**src/rtl/gpr_writeback_stage.sv**
```systemverilog
// GPR write-back stage: selects ALU, load or link data and drives the register-file write port.
// Load ops whose data has not arrived park in WAIT_MEM until mem_rvalid.
module gpr_writeback_stage #(
  parameter  int unsigned DATA_W      = 32,
  parameter  int unsigned REG_ADDR_W  = 5,
  parameter  int unsigned LINK_OFFSET = 4,
  localparam int unsigned LANE_W      = $clog2(DATA_W / 8)
) (
  input  logic                  clk,
  input  logic                  rst_n,
  input  logic                  in_valid,
  output logic                  in_ready,
  input  logic [1:0]            in_sel,
  input  logic                  in_we,
  input  logic [REG_ADDR_W-1:0] in_rd,
  input  logic [DATA_W-1:0]     in_alu,
  input  logic [DATA_W-1:0]     in_pc,
  input  logic [1:0]            in_mem_size,
  input  logic                  in_mem_signed,
  input  logic [LANE_W-1:0]     in_addr_lo,
  input  logic                  mem_rvalid,
  input  logic [DATA_W-1:0]     mem_rdata,
  output logic                  gpr_we,
  output logic [REG_ADDR_W-1:0] gpr_waddr,
  output logic [DATA_W-1:0]     gpr_wdata,
  output logic                  busy
);

  localparam int unsigned IDX_W = $clog2(DATA_W);

  localparam logic [1:0] SEL_ALU  = 2'b00;
  localparam logic [1:0] SEL_MEM  = 2'b01;
  localparam logic [1:0] SEL_LINK = 2'b10;

  localparam logic [1:0] SIZE_BYTE = 2'b00;
  localparam logic [1:0] SIZE_HALF = 2'b01;
  localparam logic [1:0] SIZE_WORD = 2'b10;
  localparam logic [1:0] SIZE_FULL = 2'b11;

  typedef enum logic {
    ST_IDLE     = 1'b0,
    ST_WAIT_MEM = 1'b1
  } state_e;

  state_e                  state_q, state_d;
  logic                    cap_we_q, cap_we_d;
  logic [REG_ADDR_W-1:0]   cap_rd_q, cap_rd_d;
  logic [1:0]              cap_size_q, cap_size_d;
  logic                    cap_signed_q, cap_signed_d;
  logic [LANE_W-1:0]       cap_lo_q, cap_lo_d;
  logic                    gpr_we_q, gpr_we_d;
  logic [REG_ADDR_W-1:0]   gpr_waddr_q, gpr_waddr_d;
  logic [DATA_W-1:0]       gpr_wdata_q, gpr_wdata_d;

  logic [1:0]              ext_size;
  logic                    ext_signed;
  logic [LANE_W-1:0]       ext_lo;
  logic [DATA_W-1:0]       load_data;
  logic [DATA_W-1:0]       link_data;

  // Align the addressed lane to bit 0, then sign- or zero-fill above the access width.
  function automatic logic [DATA_W-1:0] load_extract(
    input logic [DATA_W-1:0] raw,
    input logic [1:0]        size,
    input logic              sgn,
    input logic [LANE_W-1:0] lo
  );
    logic [LANE_W-1:0] lane;
    logic [LANE_W+2:0] shamt;
    logic [DATA_W-1:0] shifted;
    logic [DATA_W-1:0] res;
    int                nbits;
    logic              fill;
    case (size)
      SIZE_BYTE: begin lane = lo;                   nbits = 8;           end
      SIZE_HALF: begin lane = lo & ~LANE_W'(1);     nbits = 16;          end
      SIZE_WORD: begin lane = lo & ~LANE_W'(3);     nbits = 32;          end
      default:   begin lane = '0;                   nbits = int'(DATA_W); end
    endcase
    shamt   = {lane, 3'b000};
    shifted = raw >> shamt;
    fill    = sgn && (size != SIZE_FULL) && shifted[IDX_W'(nbits - 1)];
    for (int i = 0; i < int'(DATA_W); i++) begin
      res[i] = (i < nbits) ? shifted[i] : fill;
    end
    return res;
  endfunction

  // Load fields come from the captured op while waiting, else straight from the inputs.
  always_comb begin
    ext_size   = in_mem_size;
    ext_signed = in_mem_signed;
    ext_lo     = in_addr_lo;
    if (state_q == ST_WAIT_MEM) begin
      ext_size   = cap_size_q;
      ext_signed = cap_signed_q;
      ext_lo     = cap_lo_q;
    end
    load_data = load_extract(mem_rdata, ext_size, ext_signed, ext_lo);
    link_data = in_pc + DATA_W'(LINK_OFFSET);
  end

  // Next-state and write-port logic; waddr/wdata only move when a write fires.
  always_comb begin
    state_d      = state_q;
    cap_we_d     = cap_we_q;
    cap_rd_d     = cap_rd_q;
    cap_size_d   = cap_size_q;
    cap_signed_d = cap_signed_q;
    cap_lo_d     = cap_lo_q;
    gpr_we_d     = 1'b0;
    gpr_waddr_d  = gpr_waddr_q;
    gpr_wdata_d  = gpr_wdata_q;

    case (state_q)
      ST_IDLE: begin
        if (in_valid) begin
          case (in_sel)
            SEL_ALU: begin
              if (in_we && (in_rd != '0)) begin
                gpr_we_d    = 1'b1;
                gpr_waddr_d = in_rd;
                gpr_wdata_d = in_alu;
              end
            end
            SEL_LINK: begin
              if (in_we && (in_rd != '0)) begin
                gpr_we_d    = 1'b1;
                gpr_waddr_d = in_rd;
                gpr_wdata_d = link_data;
              end
            end
            SEL_MEM: begin
              if (mem_rvalid) begin
                if (in_we && (in_rd != '0)) begin
                  gpr_we_d    = 1'b1;
                  gpr_waddr_d = in_rd;
                  gpr_wdata_d = load_data;
                end
              end else begin
                cap_we_d     = in_we;
                cap_rd_d     = in_rd;
                cap_size_d   = in_mem_size;
                cap_signed_d = in_mem_signed;
                cap_lo_d     = in_addr_lo;
                state_d      = ST_WAIT_MEM;
              end
            end
            default: ;
          endcase
        end
      end
      ST_WAIT_MEM: begin
        if (mem_rvalid) begin
          if (cap_we_q && (cap_rd_q != '0)) begin
            gpr_we_d    = 1'b1;
            gpr_waddr_d = cap_rd_q;
            gpr_wdata_d = load_data;
          end
          state_d = ST_IDLE;
        end
      end
      default: state_d = ST_IDLE;
    endcase
  end

  // State, capture and write-port registers; reset drops any pending load.
  always_ff @(posedge clk or negedge rst_n) begin
    if (!rst_n) begin
      state_q      <= ST_IDLE;
      cap_we_q     <= 1'b0;
      cap_rd_q     <= '0;
      cap_size_q   <= '0;
      cap_signed_q <= 1'b0;
      cap_lo_q     <= '0;
      gpr_we_q     <= 1'b0;
      gpr_waddr_q  <= '0;
      gpr_wdata_q  <= '0;
    end else begin
      state_q      <= state_d;
      cap_we_q     <= cap_we_d;
      cap_rd_q     <= cap_rd_d;
      cap_size_q   <= cap_size_d;
      cap_signed_q <= cap_signed_d;
      cap_lo_q     <= cap_lo_d;
      gpr_we_q     <= gpr_we_d;
      gpr_waddr_q  <= gpr_waddr_d;
      gpr_wdata_q  <= gpr_wdata_d;
    end
  end

  assign in_ready  = (state_q == ST_IDLE);
  assign busy      = (state_q == ST_WAIT_MEM);
  assign gpr_we    = gpr_we_q;
  assign gpr_waddr = gpr_waddr_q;
  assign gpr_wdata = gpr_wdata_q;

endmodule

```
**config.mk**
```make
export PLATFORM = ihp-sg13g2
export DESIGN_NAME = gpr_writeback_stage
export DESIGN_NICKNAME = d
export VERILOG_FILES = /design/src/rtl/gpr_writeback_stage.sv
export SDC_FILE = /design/constraint.sdc
export NUM_CORES = 1
export LEC_CHECK = 0
export ABC_AREA = 1
export CAP_MARGIN = 20
export CORE_MARGIN = 22
export CORE_UTILIZATION = 50
export CTS_CLUSTER_SIZE = 7
export DETAILED_ROUTE_END_ITERATION = 10
export DONT_BUFFER_PORTS = 1
export HOLD_SLACK_MARGIN = 0.12
export PLACE_DENSITY = 0.7
export SLEW_MARGIN = 10
export SYNTH_ARGS = -nofsm -noshare
export SYNTH_HDL_FRONTEND = slang
export SYNTH_SLANG_ARGS = --single-unit
export TNS_END_PERCENT = 10
```
**constraint.sdc**
```tcl
create_clock -name clk -period 3.5 [get_ports clk]
set_clock_uncertainty 0.2 [all_clocks]
set_input_delay 0.525 -clock clk [delete_from_list [all_inputs] [get_ports clk]]
set_output_delay 0.525 -clock clk [all_outputs]
set_load 0.05 [all_outputs]
```
# Word level (Yosys, flattened, before mapping)
# Index checks and enable logic that the tools add are counted.
# totals
ramBits	0
mem_bits_ro	0
inputBits	113
word_cells	139
output_inout_bits	40
latchBits	0
memories	0
register_bits	50
# classes
shifts	1
n_reduce_logical	12
muxes	67
multipliers	0
magnitude_cmp	33
add_sub_neg	2
div	0
bitwise_logic	2
n_eq_ne	13
# ops
cell	count
$mux 32	7
$lt 5x6->1 const A	16
$pmux 32 s3	1
$pmux 32 s2	1
$lt 4x6->1 const A	8
$mux 1	43
$add 32x3->32 const B	1
$shr 32x5->32	1
$mux 5	5
$lt 3x6->1 const A	4
$pmux 5 s2	2
$lt 1x6->1 const A	2
$lt 2x6->1 const A	2
$ne 3x3->1 const B	4
$pmux 6 s2	1
$reduce_bool 5->1	2
$reduce_and 8->1	1
$lt 5x7->1 const B	1
$ne 2x2->1 const B	3
$pmux 1 s2	3
$bmux 1 s5	1
$reduce_and 5->1	1
$sub 5x2->5 const B	1
$eq 2x1->1 const B	2
11 further kinds	17

# Logic depth before layout (Yosys ltp)
# Gate-level depths: netlist of run 1.
# logic_depth
ltp_word	14
depth_mapped	21
depth_no_buf	17

# Least setup slack after synthesis of run 1
# No wires, ideal clock.
# synth_timing
kind	in2reg
startpoint	input port in_pc[4]
endpoint	register gpr_wdata_q[30], in the netlist gpr_wdata[30]
t_required_ns	3.178
arrival_time_ns	2.339
slack_ns	0.838
n_path_buf	0
cell_stages	16
setup_time_ns	0.122
path_cell_list	inv_1 > nor3_2 > nand4_1 > nor3_2 > nand4_1 > nor3_2 > nand4_1 > nor3_2 > nand4_1 > nor3_2 > nand2_2 > nor2_2 > nor2_1 > o21ai_1 > nand2_1 > a21oi_2
# synth_between
elab_chain_len	5
# synth_lines
element	line	text
start: declaration	17	input logic [DATA_W-1:0] in_pc,
$add 32x3->32	100	link_data = in_pc + DATA_W'(LINK_OFFSET);
$mux 32	127	if (in_we && (in_rd != '0)) begin
$pmux 32 s3	118	case (in_sel)
$mux 32	117	if (in_valid) begin
$pmux 32 s2	115	case (state_q)
end signal: assignment	188	gpr_wdata_q <= gpr_wdata_d;
end: declaration	53	logic [DATA_W-1:0] gpr_wdata_q, gpr_wdata_d;
# No other way between the ends. The select of a mux whose other input is x is not followed.
# A chain may end at the register's enable or synchronous reset.

# Final worst setup path of run 1
# layout_timing
startpoint	input port in_pc[3]
endpoint	register gpr_wdata_q[30], in the netlist gpr_wdata[30]
# The elaborated chain is that of the path after synthesis.

==> metrics, run 1 <==
status=finished clean; # fillers=797; multiplexer share of the synthesized area=2.11%; DP Worst Slack=509 ps; Cells after Synth=581; Final Hold Viols=0; Setup TNS=0 ps; # diodes=0; nets@finish=723; Synth cell types=25; Seq/Total Area, Yosys=35.5%; DR WL/cell=30.1 µm; type of the most critical hold path=reg -> reg; clock sink count=50; final setup fails=0; Initial Util=51.9%; synthesis-stage register bit count=50; Area growth, synth to finish=4.37%; main combinational cell family by area after synthesis=simple AND/OR/NAND/NOR gates; Die Ht=161 µm; Final Wtd Congestion=0.610; Rel. slew slack=81.7%; CTS tree=built; # IOs=153; Routed Metal4 length=1030 µm; total chip power=1660 µW; Post-Syn Area=0.00689 mm²; initial antenna violation count=0; IO Port Bufs=0; share of cells above drive strength 1=3.26%; GRT Overall Usage=9.56%; Worst Setup Start Kind=input pin; Post-CTS Resized=0; largest net degree at the start of global routing=51; worst-margin pin slew=460 ps; RSZ-0062 raised after global routing=false; crit path kind=in -> reg; fin worst setup slack=702 ps; initial DRC count=239; routed wire length=18,500 µm; Vias=3,936; die area=0.0261 mm²; Root Buffer=buf_4; Compound-Gate Fraction of Synth Area=22.6%; Metal3 wire length=8600 µm; CTS Buf Count=9; # DRC=0; CP arrival=2710 ps; Period Utilization, post-route=80.0%; well tap count=0; utilization after layout=54.2%; maxcap violations=0; clock latency reported for the late side of the worst-skew pair=240 ps; Worst Setup End Kind=register; maximum VDD drop=3.36 mV; global route total overflow=0; First-pass DRT Iterations=4; Power Density=230 mW/mm²; drt via density=6.41; clk buf depth=2; FP Rows=30; min cycle time layout=2800 ps; Metal2 wire length=8810 µm; Clock transition at path regs=50 ps; Max Slew Vio Count=0; die span in x=161 µm; required time of the critical path=3410 ps; Syn. warnings=1; Static Leak=0.403 µW; syn_nets=694; vias in the first global route=3,891; max-fanout violation count=0; worst-path fanout max=5; post-route ant nets=0; Fmax achieved=357 MHz; depth of the CTS H-tree=3; HPWL after detailed placement=15,500 µm; mean post-synth cell area=11.9 µm²; CORE AREA=0.0133 mm²; post-synthesis xor/xnor area fraction=0%; simple-gate area share of the yosys netlist=29.0%; wire length of the first global-routing pass=27,200 µm
[stage by stage]
stage,hold slack (ps),cell area [µm²],instances
floorplan,68.0,6890,581
global placement,78.9,6930,593
detailed placement,83.7,6930,593
CTS,127,7190,614
global route,138,7190,614
finish,123,7190,614
[Yosys cell counts, drive strengths merged]
cell      n  share of area, %
nor2     41               4.4
mux2      8               2.1
a21oi    43               5.8
nand4     6              0.95
a22oi    30               4.7
nor4      1              0.16
inv      81               6.4
nand3    38               5.0
a221oi    1              0.21
buf      35               4.4
nor3      9               1.7
nand2b   28               3.7
nand2   121                13
nor2b     2              0.26
o21ai    80                11
dfrbpq   50                36
a21o      7               1.3
[routing by layer]
layer	vias up	track usage, %	part of all wire (%)
Metal5	-	0	0.21
Metal4	9	0.544	5.6
Metal3	130	15.6	47
Metal2	1782	23.0	48
Metal1	2015	-	-
[logic make-up after synthesis]
| family | count (synthesis) |
|---|---|
| and+or+nand+nor | 246 |
| AOI/OAI and AO/OA | 161 |
| buffers and inverters | 116 |
| DFF | 50 |
| muxes | 8 |
[where the power goes]
group          switching [µW]  internal (µW)  total [µW]
registers                 236            932        1170
clock network             133            100         233
logic                     145            109         254
[cell type report]
class / instances / area [µm²] / share of cell area (%)
inverter: 81 / 443 / 6.15
sequential: 50 / 2450 / 34.0
clock buffer: 9 / 131 / 1.82
timing repair buffer: 53 / 439 / 6.10
multi-input combinational: 415 / 3700 / 51.4
clock inverter: 6 / 32.7 / 0.454
[registers in the layout, summed over array words and instances (netlist names)]
name and flops:
gpr_wdata 32, cap_signed_q 1, gpr_waddr 5, cap_rd_q 5
cap_lo_q 2, busy 1, gpr_we 1, cap_we_q 1
cap_size_q 2
[worst max-delay path, stage by stage]
cell,delay (ps)
nand2_2,60
nor3_2,90
nand4_1,220
nor3_2,150
nand4_1,260
nor3_2,130
nand4_1,230
nor3_2,130
nand4_1,240
nor3_2,180
nand2_2,130
nor2_2,80
nor2_1,50
o21ai_1,90
nand2_1,80
a21oi_2,70
[layout by cell type, fill, tap and decap left out, types with 28 or more instances in the layout]
cell type	count
o21ai_1	80
nand3_1	38
a21oi_1	41
buf_1	47
nor2_1	40
dfrbpq_1	50
inv_1	86
a22oi_1	30
nand2_1	119
nand2b_1	28
[final timing paths]
path	from	to	slack, ps	cells past startpoint
worst max-delay path	in_pc[3]	gpr_wdata[30]	700	16
worst min-delay path	cap_size_q[1]	cap_size_q[1]	120	1
worst max register to register	busy	gpr_wdata[25]	810	14
worst min register to register	cap_size_q[1]	cap_size_q[1]	120	1
max in group asynchronous	rst_n	gpr_wdata[21]	2870	0
min in group asynchronous	rst_n	gpr_waddr[2]	180	0
[repair_timing]
action                    in CTS  in global routing
setup buffers                  0                  0
hold buffers                   6                  0
hold endpoints to repair       6                  0
Note: power is estimated with default switching activity, not from simulation.
==> run 2: changes to the inputs <==
PLACE_DENSITY = 0.73   (was 0.7)
clock period = 2.5 ns   (was 3.5 ns; I/O delays follow)
==> run 2 against run 1 <==
Against the previous run:
- sequential share of layout area shrank 1.6 points
- register-to-register slack lost 540 ps
- hold slack lost 3.9 ps
- sequential power grew 40%
- die area is the same
- worst setup slack lost 520 ps
- critical path depth is the same
- flip-flop and latch count is the same
==> metrics, run 2 (synthesized netlist as in run 1, its figures left out) <==
status=finished clean (unchanged); most common cell after layout, fill and taps aside=nand2_1 (unchanged); Die Ht=161 µm (unchanged); CTS Buf Count=9 (unchanged); First-pass DRT Iterations=4 (unchanged); share of cells above drive strength 1=3.42% (was 3.26%); initial antenna violation count=0 (unchanged); min cycle time layout=2320 ps; Power Density=311 mW/mm² (was 230 mW/mm²); Fmax achieved=430 MHz; die area=0.0261 mm² (unchanged); clock sink count=50 (unchanged); Worst Setup End Kind=register (unchanged); wire length of the first global-routing pass=28,500 µm (was 27,200 µm); required time of the critical path=2420 ps (was 3410 ps); Max Slew Vio Count=0 (unchanged); Initial Util=51.9% (unchanged); drt via density=6.51 (was 6.41); Final Cell Area=0.00754 mm² (was 0.00719 mm²); clk buf depth=2 (unchanged); worst-path fanout max=5 (unchanged); HPWL after detailed placement=15,800 µm (was 15,500 µm); vias in the first global route=3,998 (was 3,891); type of the most critical hold path=reg -> reg (unchanged); CP arrival=2240 ps (was 2710 ps); DP Worst Slack=-31.0 ps (was 509 ps); Metal3 Use GR=15.5% (was 15.6%); CORE AREA=0.0133 mm² (unchanged); global route total overflow=0 (unchanged); Placement Cell Area=0.00699 mm² (was 0.00693 mm²); Clock transition at path regs=50 ps (about the same); Setup TNS=0 ps (unchanged); depth of the CTS H-tree=3 (unchanged); worst-margin pin slew=356 ps (was 460 ps); GR peak layer=Metal2 (unchanged); maxcap violations=0 (unchanged); max reg flops=32 (unchanged); worst hold slack=119 ps (was 123 ps); FP Rows=30 (unchanged); final setup fails=0 (unchanged); largest net degree at the start of global routing=51 (unchanged); # DRC=0 (unchanged); Final Hold Viols=0 (unchanged); commonest cells after routing, fill and taps aside=nand2_1, inv_1, o21ai_1 (unchanged); Rel. slew slack=85.8% (was 81.7%); GRT Overall Usage=9.93% (was 9.56%); DR WL/cell=30.1 µm (about the same); Period Utilization, post-route=92.9%; # IOs=153 (unchanged); Static Leak=0.386 µW (was 0.403 µW); Vias=4,193 (was 3,936); RSZ-0062 raised after global routing=true (was false); maximum VDD drop=5.28 mV (was 3.36 mV); well tap count=0 (unchanged); Metal4 Resource Use GR=0.158% (was 0.544%); Area growth, synth to finish=9.45% (was 4.37%); fin worst setup slack=177 ps (was 702 ps); CTS tree=built (unchanged); # diodes=0 (unchanged); routed wire length=19,400 µm (was 18,500 µm); Root Buffer=buf_4 (unchanged); max-fanout violation count=0 (unchanged); die span in x=161 µm (unchanged); nets@finish=753 (was 723); post-route ant nets=0 (unchanged); crit path kind=in -> reg (unchanged); GRT Metal2 Usage=25.1% (was 23.0%); Final Wtd Congestion=0.611 (was 0.610); Worst Setup Start Kind=input pin (unchanged); initial DRC count=257 (was 239); clock latency reported for the late side of the worst-skew pair=230 ps (was 240 ps); IO Port Bufs=0 (unchanged)
[run 2: cell count changes in the layout (fill, tap and decap cells not counted), sizes merged]
cell | before | now
dlygate4sd3 | 6 | 20
buf | 56 | 72
[run 2: routing by layer]
layer / up-vias / share of wire, % / wire, µm
Metal1: 2074 / - / -
Metal2: 1948 / 49 / 9420
Metal3: 169 / 46 / 8850
Metal4: 2 / 5.8 / 1130
Metal5: - / 0.010 / 2
[run 2: power by group]
group	total [µW]	switching, µW	internal [µW]
logic	388	220	168
registers	1640	336	1300
clock network	322	182	140
[run 2: worst paths after layout]
check,start,slack (ps),cells past startpoint,end
hold reg to reg,cap_rd_q[2],120,2,cap_rd_q[2]
hold / removal,cap_rd_q[2],120,2,cap_rd_q[2]
max in group asynchronous,rst_n,710,5,gpr_wdata[31]
setup reg to reg,busy,270,15,gpr_wdata[20]
min in group asynchronous,rst_n,570,2,gpr_wdata[24]
setup / recovery,in_pc[3],180,16,gpr_wdata[30]
[run 2: repair_timing]
item                       in CTS  in global routing
hold endpoints to repair       62                  0
setup endpoints to repair       0                  1
hold buffers                   20                  0
gates resized for setup         0                  1
setup buffers                   0                  0
[run 2: layout make-up]
class	count	area (µm²)
Fill cell	797	5740
Multi-Input combinational cell	415	3700
Sequential cell	50	2450
Timing Repair Buffer	83	786
Inverter	81	443
Clock buffer	9	131
Clock inverter	6	32.7
[run 2: worst max-delay path, cell delays in order]
cell,delay [ps]
nand2_2,60
nor3_2,100
nand4_1,170
nor3_2,140
nand4_1,160
nor3_2,120
nand4_1,170
nor3_2,110
nand4_1,150
nor3_2,170
nand2_2,140
nor2_2,100
nor2_2,40
o21ai_1,90
nand2_1,80
a21oi_2,60
[run 2: per-stage QoR]
stage	cells	util (%)	power (µW)
final	644	56.8	2350
after detailed placement	601	52.7	1990
after CTS	636	56.3	2360
after floorplan	581	-	1860
after global placement	601	52.7	1980
after global routing	644	56.8	2450
==> run 3: changes to the inputs <==
CORE_MARGIN = not set   (was 22)
==> run 3 against run 2 <==
Against the previous run:
- die area decreased by 11%
- cell count decreased by 0.31%
- flip-flop and latch count did not move
- clock power up 2%
- via count is 2.7% lower
- maximum frequency fell by 0.70%
- global-route usage increased by 0.43 points
- count of clock-buffer cells in the layout unchanged
- design area shrank 0.29%
- worst setup slack lost 16 ps
- routed wire length is 4.9% lower
- power is 0.16% lower
- critical endpoint is now gpr_wdata[27]
==> metrics, run 3 (synthesized netlist as in run 1, its figures left out) <==
Final Wtd Congestion=0.601 (was 0.611); min cycle time layout=2340 ps (was 2320 ps); CTS Buf Count=9 (unchanged); share of cells above drive strength 1=3.58% (was 3.42%); CTS tree=built (unchanged); CP arrival=2250 ps (was 2240 ps); wire length of the first global-routing pass=27,000 µm (was 28,500 µm); min-delay src=cap_rd_q[1] (was cap_rd_q[2]); worst-margin pin slew=363 ps (was 356 ps); clk buf depth=2 (unchanged); Rel. slew slack=85.5% (was 85.8%); Worst R2R Path Depth=14 (was 15); worst-path fanout max=5 (unchanged); Fmax achieved=427 MHz (was 430 MHz); Period Utilization, post-route=93.6% (was 92.9%); maxcap violations=0 (unchanged); RR Endpoint=gpr_wdata[18] (was gpr_wdata[20]); register area=0.00245 mm² (unchanged); Final Hold Viols=0 (unchanged); Clock transition at path regs=50 ps (about the same); R2R Path Start=busy (unchanged); GRT Overall Usage=10.4% (was 9.93%); FP Rows=30 (unchanged); drt via density=6.35 (was 6.51); Static Leak=0.386 µW (about the same); Worst Hold Path EP=cap_rd_q[1] (was cap_rd_q[2]); Metal3 wire length=8460 µm (was 8850 µm); DR WL/cell=28.8 µm (was 30.1 µm); Vias=4,078 (was 4,193); utilization after layout=56.6% (was 56.8%); First-pass DRT Iterations=4 (unchanged); total chip power=2350 µW (about the same); routed wire length=18,500 µm (was 19,400 µm); maximum VDD drop=7.65 mV (was 5.28 mV); Worst Hold Depth=2 (unchanged); Routed Metal4 length=1330 µm (was 1130 µm); Worst Setup Start Kind=input pin (unchanged); Metal2 wire length=8670 µm (was 9420 µm); most common cell after layout, fill and taps aside=nand2_1 (unchanged); HPWL after detailed placement=15,200 µm (was 15,800 µm); Power Density=312 mW/mm² (was 311 mW/mm²); Die Ht=152 µm (was 161 µm); max reg flops=32 (unchanged); status=finished clean (unchanged); vias in the first global route=3,990 (was 3,998); post-route ant nets=0 (unchanged); Worst Setup End Kind=register (unchanged); well tap count=0 (unchanged); type of the most critical hold path=reg -> reg (unchanged); RSZ-0062 raised after global routing=true (unchanged); # fillers=797 (unchanged); initial DRC count=256 (was 257); nets@finish=751 (was 753); depth of the CTS H-tree=3 (unchanged); final setup fails=0 (unchanged); Multi-input gate area=0.00370 mm² (unchanged); # IOs=153 (unchanged); # DRC=0 (unchanged); Max Slew Vio Count=0 (unchanged); commonest cells after routing, fill and taps aside=nand2_1, inv_1, o21ai_1 (unchanged); initial antenna violation count=0 (unchanged); global route total overflow=0 (unchanged); crit path kind=in -> reg (unchanged); clock sink count=50 (unchanged); required time of the critical path=2410 ps (was 2420 ps); Area growth, synth to finish=9.13% (was 9.45%); die span in x=152 µm (was 161 µm); # diodes=0 (unchanged); largest net degree at the start of global routing=51 (unchanged); IO Port Bufs=0 (unchanged); die area=0.0232 mm² (was 0.0261 mm²); Initial Util=51.9% (unchanged); max-fanout violation count=0 (unchanged); CORE AREA=0.0133 mm² (unchanged); Worst R2R Setup Slack=260 ps (was 270 ps); Root Buffer=buf_4 (unchanged); clock latency reported for the late side of the worst-skew pair=230 ps (about the same)
## run 3: changes by cell type in the layout (fill, tap and decap cells not counted), sizes merged
cell / before / now
buf: 72 / 71
dlygate4sd3: 20 / 19
## run 3: metal layers
metal / track usage [%] / share of wire (%) / up-vias
Metal1: - / - / 2066
Metal2: 24.8 / 47 / 1855
Metal3: 16.7 / 46 / 157
Metal4: 0.922 / 7.2 / 0
Metal5: 0 / 0 / -
## run 3: where the power goes
| part | internal [µW] | total, µW | switching, µW |
|---|---|---|---|
| sequential | 1300 | 1640 | 332 |
| combinational | 164 | 382 | 218 |
| clock | 140 | 329 | 188 |
## run 3: worst max path at each step
stage	from	to	slack (ps)	cells after the start
4_1_cts	in_pc[3]	gpr_wdata[30]	210	16
6_report	in_pc[3]	gpr_wdata[27]	160	17
2_1_floorplan	in_pc[4]	gpr_wdata[30]	-10	16
3_5_place_dp	in_pc[3]	gpr_wdata[30]	-30	16
3_3_place_gp	in_pc[3]	gpr_wdata[29]	80	16
5_1_grt	in_pc[3]	gpr_wdata[29]	-4	17
## run 3: per-stage QoR
stage	area, µm²	hold slack, ps	setup WS (ps)	TNS [ps]	instances
5_1_grt	7520	126	-3.79	-6.55	642
3_5_place_dp	6980	84.8	-34.6	-96.2	599
4_1_cts	7450	121	208	0	633
6_report	7520	121	161	0	642
2_1_floorplan	6890	68.0	-11.6	-18.5	581
3_3_place_gp	6980	78.9	81.6	0	599
## run 3: final cells by class
type                    count  area share [%]
repair buffers             81            10.2
clock inverters             6           0.434
flip-flops and latches     50            32.6
multi-input cells         415            49.2
clock buffers               9            1.74
inverters                  81            5.89
## run 3: what timing repair did
action / in CTS / in global routing
resized for setup: 0 / 1
hold endpoints to repair: 62 / 0
hold buffers: 19 / 0
setup buffers: 0 / 1
setup endpoints to repair: 0 / 5
## run 3: critical path, stage by stage
cell      delay [ps]
nand2_2           70
nor3_2            90
nand4_1          150
nor3_2           140
nand4_1          170
nor3_2           120
nand4_1          120
buf_2            110
nor3_2           100
nand4_1          170
nor3_2           170
nand2_2          130
nand2b_1          70
nand3_1           80
o21ai_1           60
nand2_1           70
a21oi_1           60
